File: config.mk
export PLATFORM = ihp-sg13g2
export DESIGN_NAME = out_scheduler
export DESIGN_NICKNAME = d
export VERILOG_FILES = /design/src/rtl/out_sched_pkg.sv /design/src/rtl/dwell_timer.sv /design/src/rtl/out_scheduler.sv
export SDC_FILE = /design/constraint.sdc
export NUM_CORES = 1
export LEC_CHECK = 0
export ABC_AREA = 1
export CAP_MARGIN = 5
export CORE_AREA = 18 18 81 84
export CTS_BUF_LIST = sg13g2_buf_8
export DETAILED_ROUTE_END_ITERATION = 12
export DIE_AREA = 0 0 99 102
export DONT_BUFFER_PORTS = 1
export PLACE_DENSITY = 0.55
export SLEW_MARGIN = 10
export SYNTH_ARGS = -nofsm -noshare
export SYNTH_HDL_FRONTEND = slang
export SYNTH_SLANG_ARGS = --single-unit
File: constraint.sdc
create_clock -name clk_o -period 1.6 [get_ports clk_o]
set_input_delay 0.32 -clock clk_o [delete_from_list [all_inputs] [get_ports clk_o]]
set_output_delay 0.32 -clock clk_o [all_outputs]
set_load 0.01 [all_outputs]
File: src/rtl/out_sched_pkg.sv
// out_sched_pkg: default sizing and circular next-enabled-channel search for out_scheduler.
package out_sched_pkg;
    localparam int DEF_WIDTH    = 4;
    localparam int DEF_CHANNELS = 4;
    localparam int DEF_DWELL    = 4;

    // First set bit strictly after cur in circular order over n channels; cur itself if it is the only one.
    function automatic logic [3:0] next_enabled(input logic [15:0] mask, input logic [3:0] cur, input int n);
        logic [3:0] r;
        int idx;
        r = cur;
        for (int i = n; i >= 1; i--) begin
            idx = (int'(cur) + i) % n;
            if (mask[idx]) r = idx[3:0];
        end
        return r;
    endfunction
endpackage

File: src/rtl/dwell_timer.sv
// dwell_timer: per-channel dwell counter, cleared by load, advanced by en, flags the last dwell clock.
module dwell_timer #(
    parameter int DWELL = 4
) (
    input  logic clk_o,
    input  logic rst,
    input  logic load,
    input  logic en,
    output logic tc
);
    localparam int CW = DWELL > 1 ? $clog2(DWELL) : 1;
    logic [CW-1:0] cnt;
    always_ff @(posedge clk_o) begin
        if (rst || load) cnt <= '0;
        else if (en) cnt <= cnt + 1'b1;
    end
    assign tc = cnt == CW'(DWELL - 1);
endmodule

File: src/rtl/out_scheduler.sv
// out_scheduler: round-robin time-multiplexer of CHANNELS words onto one registered output.
// Define OUT_SCHED_BLANK_EN to insert one blank cycle on every channel advance.
module out_scheduler
    import out_sched_pkg::*;
#(
    parameter int WIDTH    = DEF_WIDTH,
    parameter int CHANNELS = DEF_CHANNELS,
    parameter int DWELL    = DEF_DWELL,
    parameter int SEL_W    = $clog2(CHANNELS)
) (
    input  logic                      clk_o,
    input  logic                      rst,
    input  logic [CHANNELS*WIDTH-1:0] in_data,
    input  logic [CHANNELS-1:0]       en_mask,
    input  logic                      hold,
    output logic [WIDTH-1:0]          out_c,
    output logic [SEL_W-1:0]          out_sel,
    output logic                      out_valid,
    output logic                      frame_start
);
    logic [SEL_W-1:0] sel, nxt;
    logic [WIDTH-1:0] cur_word;
    logic any, cur_en, run, adv, wrap, tc, blank, pend;
    always_comb begin
        any = |en_mask;
        cur_en = en_mask[sel];
        cur_word = in_data[sel*WIDTH +: WIDTH];
        run = !hold && any && !blank;
        adv = run && (tc || !cur_en);
        nxt = SEL_W'(next_enabled(16'(en_mask), 4'(sel), CHANNELS));
        wrap = adv && nxt <= sel;
    end
    dwell_timer #(.DWELL(DWELL)) u_timer (
        .clk_o (clk_o),
        .rst   (rst),
        .load  (adv),
        .en    (run),
        .tc    (tc)
    );
`ifdef OUT_SCHED_BLANK_EN
    // hold keeps the blank going so a frozen display stays dark between channels
    always_ff @(posedge clk_o) begin
        if (rst) blank <= 1'b0;
        else blank <= adv ? 1'b1 : (hold && blank);
    end
`else
    assign blank = 1'b0;
`endif
    // a wrap is reported on the first valid cycle of the new channel, so it waits out any blank
    always_ff @(posedge clk_o) begin
        if (rst) begin
            sel <= '0;
            pend <= 1'b0;
            out_c <= '0;
            out_sel <= '0;
            out_valid <= 1'b0;
            frame_start <= 1'b0;
        end else begin
            if (adv) sel <= nxt;
            pend <= wrap || (blank && pend);
            out_c <= (cur_en && !blank) ? cur_word : '0;
            out_sel <= sel;
            out_valid <= cur_en && !blank;
            frame_start <= pend && any && !blank;
        end
    end
endmodule

==> results of run 1 <==
layout make-up:
cell class | count | area (sq um) | share of cell area (%)
Tie cell | 13 | 94.3 | 5.71
Clock buffer | 3 | 70.8 | 4.28
Sequential cell | 13 | 637 | 38.5
Clock inverter | 1 | 5.44 | 0.329
Timing Repair Buffer | 4 | 29.0 | 1.76
Inverter | 13 | 78.0 | 4.72
Multi-Input combinational cell | 85 | 738 | 44.7
logic make-up after synthesis:
kind of cell | after synthesis | share of synthesized area [%]
buffers and inverters | 16 | 7.86
AO/OA/AOI/OAI | 19 | 11.5
flip-flops | 13 | 42.4
other | 1 | 0.484
AND/OR/NAND/NOR | 64 | 35.8
XOR/XNOR | 2 | 1.93
where the power goes:
group / internal [mW] / switching [mW]
sequential: 0.510 / 0.0293
clock: 0.140 / 0.0786
combinational: 0.101 / 0.151
total: 0.751 / 0.259
cells in the final DEF (no fill, tap or decap), drive strengths merged, types with 3 or more instances in the layout:
cell type / n
nand2: 27
a21oi: 15
nor2: 14
inv: 14
dfrbpq: 13
tiehi: 13
nand2b: 10
nand3: 8
buf: 7
o21ai: 4
nor2b: 3
metal layers:
metal / track usage [%] / wire [microns]
Metal2: 10.2 / 1480
Metal5: 0 / 0
Metal4: 0 / 22
Metal3: 6.43 / 1230
final timing paths:
| kind | end | from | slack [ns] | cells after the start |
|---|---|---|---|---|
| setup reg to reg | sel[0] | sel[0] | 0.44 | 8 |
| hold / removal | out_sel[0] | rst | 0.25 | 1 |
| hold reg to reg | frame_start | pend | 0.27 | 2 |
| setup / recovery | sel[0] | sel[0] | 0.44 | 8 |
flip-flops by register name, indices dropped and copies added (netlist names):
signal       cells
u_timer.cnt      2
out_c            4
out_valid        1
sel              2
out_sel          2
frame_start      1
pend             1
worst max-delay path, stage by stage (launching register included):
cell	delay, ns
dfrbpq_1	0.26
buf_1	0.20
xnor2_1	0.17
nand2_1	0.10
nor2b_2	0.10
nand2_2	0.05
nand2_1	0.05
nand2_1	0.03
nor2b_2	0.09
==> results by group, run 1 <==
Global route
  • Congestion Overflow GR: 0
  • Largest net degree at the start of global routing: 9
  • GR Util All Layers: 4.07%
  • First-pass GRT wire length: 4.38 mm
  • Initial antenna violation count: 0
  • Vias in the first global route: 704

Logic synthesis
  • Syn Area/Cell: 13.0 sq um
  • Post-Syn Instances: 115
  • Top cells by area, synth: dfrbpq_1, nand2_1, a21oi_1, nor2_1, nand2b_1
  • Synthesized cell area: 1500 sq um
  • Top cell type's share of synthesized area: 42.4%
  • Predominant post-synthesis flop cell: dfrbpq_1
  • Register area share after synthesis: 42.4%
  • Distinct cells, synth: 22
  • Most numerous cell in the Yosys netlist: nand2_1
  • Synth cell count leaders: nand2_1, a21oi_1, dfrbpq_1, nor2_1, inv_1
  • Synth Register Bits: 13
  • Post-synthesis cell type with the largest combined area: dfrbpq_1
  • Synthesis Warnings: 1

Floorplan
  • Die width: 99 microns
  • Die Ht: 102 microns
  • Core area: 4010 sq um
  • Starting Density: 37.4%
  • Num ports: 31
  • Tap Cells: 0
  • Die ar.: 10100 sq um
  • Row cnt: 17

Cells and area
  • Area added between synthesis and finish: 10.2%
  • Fin cells: 132
  • Post-route cell area: 1650 sq um
  • Share of cells above drive strength 1: 9.09%
  • Fillers: 257
  • # diodes: 0
  • Finished Core Util: 41.2%
  • Layout Nets: 156

Clocking
  • CTS Buf Count: 3
  • Root buffer cell: buf_8
  • Worst-Skew Late Latency: 0.13 ns
  • Setup bufs post-CTS: 0
  • Max Root-Sink Buffers: 2
  • CTS tree: built
  • H-Tree Depth: 1
  • Worst-path clk slew: 0.03 ns
  • PostCTS Resize Cnt: 0
  • CTS Hold Bufs: 0
  • Clk sinks: 13

Routing
  • DRC: 0
  • Routed vias/inst: 5.20
  • DRT iter0 DRCs: 51
  • Routed wire per std cell: 20.7 microns
  • Final WL: 2.73 mm
  • Post-route ant nets: 0
  • Via Count: 687
  • Pre-antenna DRT Iters: 4

Power
  • VDD IR-drop max: 3150 uV
  • Tot Pwr: 1.01 mW
  • P_leak: 153 nW
  • Power Density: 611 nW/um^2

Critical path
  • Type of origin of the critical path: flop
  • Worst Setup End Kind: flop
  • Worst EP arrival: 1.17 ns
  • WS Path Type: flop to flop
  • Worst-path fanout max: 7
  • Critical Path RT: 1.61 ns

Place
  • DP Worst Slack: 0.442 ns
  • Placer Congestion: 0.457
  • IO buf count: 0
  • Placed cells: 128
  • Final HPWL DP: 2.32 mm
  • Area after DPL: 1580 sq um

Timing
  • Total Negative Setup Slacks: 0 ns
  • RSZ-0062 raised after global routing: no
  • Setup Viol. Count Final: 0
  • Final Critical Period: 1.16 ns
  • Final setup skew: 0.00254 ns
  • Max Fclk: 860 MHz
  • Max-fanout violation count: 0
  • Final slew viol count: 0
  • Hold slack: 0.250 ns
  • Fin. Hold Viols: 0
  • Relative slew slack: 93.6%
  • Crit share post-route: 72.7%
  • Worst-margin pin slew: 0.160 ns
  • Setup WS post-layout: 0.437 ns

Run
  • Max Cap Viol: 0

Run status
  • Status: complete, no violations

Hold path
  • Worst min-delay path class: input pin to flop
Power figures use the tool's default switching activity.
==> run 2: changes to the inputs <==
==> constraint.sdc (replaced) <==
create_clock -name clk_o -period 1.2 [get_ports clk_o]
set_input_delay 0.24 -clock clk_o [delete_from_list [all_inputs] [get_ports clk_o]]
set_output_delay 0.24 -clock clk_o [all_outputs]
set_load 0.01 [all_outputs]
==> run 2 against run 1 <==
Wire length fell by 1.6%; critical endpoint unchanged; global-route usage fell by 0.073 points; non-clock buffer count rose by 2.
==> results by group, run 2 (same netlist as run 1, synthesis figures left out) <==
Run status
  • Status: complete, no violations

Timing
  • RSZ-0062 raised after global routing: no
  • Total Negative Setup Slacks: 0 ns
  • Crit share post-route: 90.0%
  • Final slew viol count: 0
  • Final setup skew: 0.00112 ns
  • Worst-margin pin slew: 0.171 ns
  • Final Critical Period: 1.08 ns
  • Max Fclk: 926 MHz
  • Relative slew slack: 93.2%
  • Fin. Hold Viols: 0
  • Setup Viol. Count Final: 0
  • Max-fanout violation count: 0

Global route
  • Vias in the first global route: 673
  • Largest net degree at the start of global routing: 9
  • First-pass GRT wire length: 4.23 mm
  • Initial antenna violation count: 0
  • GR Util All Layers: 3.99%
  • Congestion Overflow GR: 0

Place
  • IO buf count: 0
  • Final HPWL DP: 2.28 mm
  • Placer Congestion: 0.449
  • Area after DPL: 1590 sq um

Run
  • Max Cap Viol: 0

Routing
  • Via Count: 686
  • Routed vias/inst: 5.12
  • Routed wire per std cell: 20.1 microns
  • DRC: 0
  • Pre-antenna DRT Iters: 4
  • DRT iter0 DRCs: 54
  • Final WL: 2.69 mm
  • Post-route ant nets: 0

Cells and area
  • Area of the multi-input gates: 738 sq um
  • Largest Register: out_c
  • Most frequent cells in the layout: nand2_1, a21oi_1, nor2_1, dfrbpq_1, tiehi
  • Largest register FFs: 4
  • Share of cells above drive strength 1: 8.96%
  • Layout Nets: 158
  • Reg area: 637 sq um
  • # diodes: 0
  • Area added between synthesis and finish: 11.1%
  • Fillers: 259
  • Post-route cell area: 1670 sq um
  • Commonest non-fill, non-tap cell in the layout: nand2_1

Floorplan
  • Tap Cells: 0
  • Die ar.: 10100 sq um
  • Starting Density: 37.4%
  • Num ports: 31
  • Die width: 99 microns
  • Row cnt: 17
  • Core area: 4010 sq um
  • Die Ht: 102 microns

Clocking
  • Clk sinks: 13
  • CTS Hold Bufs: 0
  • Max Root-Sink Buffers: 2
  • Setup bufs post-CTS: 0
  • Root buffer cell: buf_8
  • H-Tree Depth: 1
  • CTS Buf Count: 3
  • Worst-Skew Late Latency: 0.13 ns
  • PostCTS Resize Cnt: 0
  • CTS tree: built
  • Worst-path clk slew: 0.03 ns

Hold path
  • Worst min-delay path class: input pin to flop

Critical path
  • Worst EP arrival: 1.09 ns
  • Worst Setup End Kind: flop
  • WS Path Type: flop to flop
  • Critical Path RT: 1.21 ns
  • Worst-path fanout max: 8
  • Type of origin of the critical path: flop

Power
  • Tot Pwr: 1.35 mW
  • P_leak: 151 nW
  • Power Density: 810 nW/um^2
  • VDD IR-drop max: 7280 uV
## run 2: power by group
part / total [mW] / internal, mW / switching [mW]
Sequential: 0.720 / 0.679 / 0.0410
Combinational: 0.335 / 0.139 / 0.196
Clock: 0.295 / 0.187 / 0.108
## run 2: worst paths after layout
check        slack [ns]  cells after the start           to    from
max reg2reg        0.12                      8       sel[0]  sel[0]
max                0.12                      8       sel[0]  sel[0]
min                0.17                      1   out_sel[0]     rst
min reg2reg        0.27                      2  frame_start    pend
## run 2: per-layer routing
layer	vias up	global-route usage (%)	routed length [microns]
Metal5	-	0	0
Metal4	0	0	5
Metal3	2	6.09	1140
Metal2	286	10.3	1540
Metal1	398	-	-
## run 2: per-stage QoR
step	util (%)	instances	hold slack [ns]	setup slack [ns]
2_1_floorplan	-	127	0.243	0.276
3_3_place_gp	39.7	130	0.257	0.166
3_5_place_dp	39.7	130	0.257	0.126
4_1_cts	41.6	134	0.162	0.113
5_1_grt	41.6	134	0.168	0.00214
6_report	41.6	134	0.166	0.120
## run 2: final cells by class
type,instances,area share [%]
Clock buffer,3,4.24
Clock inverter,1,0.326
Inverter,13,4.68
Multi-Input combinational cell,85,44.3
Sequential cell,13,38.2
Tie cell,13,5.66
Timing Repair Buffer,6,2.61
## run 2: critical path, cell delays in order (launching register included)
cell      delay [ns]
dfrbpq_1        0.28
buf_1           0.14
xnor2_1         0.13
nand2_1         0.09
nor2b_2         0.10
nand2_2         0.05
nand2_1         0.05
nand2_1         0.04
nor2b_2         0.09
==> run 3: changes to the inputs <==
--- a/config.mk
+++ b/config.mk
@@ -7,12 +7,14 @@
 export LEC_CHECK = 0
 export ABC_AREA = 1
 export CAP_MARGIN = 5
+export CELL_PAD_IN_SITES_DETAIL_PLACEMENT = 1
+export CELL_PAD_IN_SITES_GLOBAL_PLACEMENT = 1
 export CORE_AREA = 18 18 81 84
 export CTS_BUF_LIST = sg13g2_buf_8
 export DETAILED_ROUTE_END_ITERATION = 12
 export DIE_AREA = 0 0 99 102
 export DONT_BUFFER_PORTS = 1
-export PLACE_DENSITY = 0.55
+export PLACE_DENSITY = 0.7
 export SLEW_MARGIN = 10
 export SYNTH_ARGS = -nofsm -noshare
 export SYNTH_HDL_FRONTEND = slang
==> run 3 against run 2 <==
Flip-flop and latch count stayed put; maximum frequency is 2.0% higher; clock skew increased by 0.0028 ns; utilization about the same; total power rose by 1.3%; first-iteration DRC count shrank 7.4%; critical path depth unchanged; clock power barely moved; final area rose by 0.11%; global-route usage is 0.47 points higher.
==> results by group, run 3 (same netlist as run 1, synthesis figures left out) <==
Cells and area
  • Area of the multi-input gates: 738 sq um
  • Commonest non-fill, non-tap cell in the layout: nand2_1
  • Largest Register: out_c
  • Layout Nets: 158
  • # diodes: 0
  • Most frequent cells in the layout: nand2_1, a21oi_1, nor2_1, tiehi
  • Area added between synthesis and finish: 11.2%
  • Share of cells above drive strength 1: 9.70%
  • Largest register FFs: 4
  • Reg area: 639 sq um
  • Fillers: 309

Timing
  • Crit share post-route: 88.2%
  • Max Fclk: 945 MHz
  • Setup Viol. Count Final: 0
  • Final slew viol count: 0
  • Total Negative Setup Slacks: 0 ns
  • Final setup skew: 0.00396 ns
  • Final Critical Period: 1.06 ns
  • Setup WS post-layout: 0.142 ns
  • Fin. Hold Viols: 0
  • Relative slew slack: 93.1%
  • RSZ-0062 raised after global routing: no
  • Worst-margin pin slew: 0.172 ns
  • Max-fanout violation count: 0

Critical path
  • Worst EP arrival: 1.07 ns
  • Crit-path most repeated cell: nand2_1
  • Worst-path fanout max: 8
  • Type of origin of the critical path: flop
  • Worst Setup End Kind: flop
  • Reg-to-Reg Start: sel[0]
  • Worst path slowest cell: dfrbpq_2
  • Worst Setup SP: sel[0]
  • WS Path Type: flop to flop
  • Worst stage delay on the critical path: 0.24 ns
  • Critical Path RT: 1.21 ns
  • Crit-path cells: buf_1 -> xnor2_1 -> nand2_1 -> nor2b_2 -> nand2_2 -> nand2_1 -> nand2_1 -> nor2b_2

Hold path
  • Worst min-delay path class: input pin to flop
  • Hold_sp: rst

Floorplan
  • Starting Density: 37.4%
  • Num ports: 31
  • Tap Cells: 0
  • Core area: 4010 sq um
  • Die Ht: 102 microns
  • Die width: 99 microns
  • Die ar.: 10100 sq um
  • Row cnt: 17

Clocking
  • Worst-path clk slew: 0.03 ns
  • Worst-Skew Late Latency: 0.13 ns
  • Root buffer cell: buf_8
  • CTS tree: built
  • Clk sinks: 13
  • Max Root-Sink Buffers: 2
  • CTS Hold Bufs: 0
  • CTS Buf Count: 3
  • H-Tree Depth: 1

Global route
  • First-pass GRT wire length: 4.88 mm
  • GR Util All Layers: 4.46%
  • Initial antenna violation count: 0
  • Congestion Overflow GR: 0
  • Vias in the first global route: 714
  • Largest net degree at the start of global routing: 9

Power
  • Tot Pwr: 1.37 mW
  • VDD IR-drop max: 2950 uV
  • Seq pwr share: 52.9%
  • NetSw: 362 uW
  • Pint: 1.01 mW
  • Sw Ratio: 26.4%
  • Power Density: 820 nW/um^2
  • P_leak: 138 nW
  • Combinational share of power: 25.4%
  • Clk pwr share: 21.8%

Run
  • Max Cap Viol: 0

Routing
  • DRC: 0
  • Routed wire per std cell: 23.2 microns
  • Final WL: 3.11 mm
  • Pre-antenna DRT Iters: 4
  • Post-route ant nets: 0
  • DRT iter0 DRCs: 50
  • Routed vias/inst: 5.28
  • Via Count: 707

Place
  • Placer Congestion: 0.450
  • Final HPWL DP: 2.66 mm
  • DP Worst Slack: 0.100 ns
  • IO buf count: 0

Run status
  • Status: complete, no violations
[run 3: cell count changes in the layout (fill, tap and decap cells not counted)]
cell / change
dfrbpq_2: +1
dfrbpq_1: -1
[run 3: worst paths after layout]
check | end | slack (ns) | depth (start not counted)
max | sel[0] | 0.14 | 8
min | out_sel[0] | 0.16 | 1
max reg2reg | sel[0] | 0.14 | 8
min reg2reg | frame_start | 0.27 | 2
[run 3: final cells by class]
cell class                      count  share of cell area, %
Clock buffer                        3                   4.24
Clock inverter                      1                  0.326
Inverter                           13                   4.67
Multi-Input combinational cell     85                   44.2
Sequential cell                    13                   38.3
Tie cell                           13                   5.65
Timing Repair Buffer                6                   2.61
[run 3: timing repair]
| action | in CTS | in global routing |
|---|---|---|
| setup buffers | 0 | 0 |
| endpoints found under the setup margin | 0 | 2 |
| resized for setup | 0 | 1 |
[run 3: worst max-delay path, delay by kind of cell, from the launching register on]
| family | cells | cell delay (ns) |
|---|---|---|
| xor+xnor | 1 | 0.14 |
| buf+inv | 1 | 0.12 |
| flops | 1 | 0.24 |
| simple gates | 6 | 0.45 |
[run 3: routing by layer]
layer	share of wire [%]	vias up	global-route usage [%]	wire length (microns)
Metal3	43	2	6.47	1320
Metal1	-	396	-	-
Metal5	0	-	0	0
Metal2	57	309	11.9	1780
Metal4	0.19	0	0	6
[run 3: power by group through the flow]
stage | Combinational (mW) | Sequential (mW) | Clock (mW)
global route | 0.398 | 0.729 | 0.330
finish | 0.347 | 0.723 | 0.298
CTS | 0.350 | 0.724 | 0.305
detailed placement | 0.347 | 0.730 | 0
global placement | 0.333 | 0.727 | 0
floorplan | 0.293 | 0.714 | 0
[run 3: through the flow]
step	instances	hold slack (ns)	util, %	instance area, sq um
2_1_floorplan	127	0.243	-	1590
3_3_place_gp	130	0.259	39.7	1590
3_5_place_dp	130	0.264	39.7	1590
4_1_cts	134	0.163	41.6	1670
5_1_grt	134	0.159	41.6	1670
6_report	134	0.162	41.6	1670
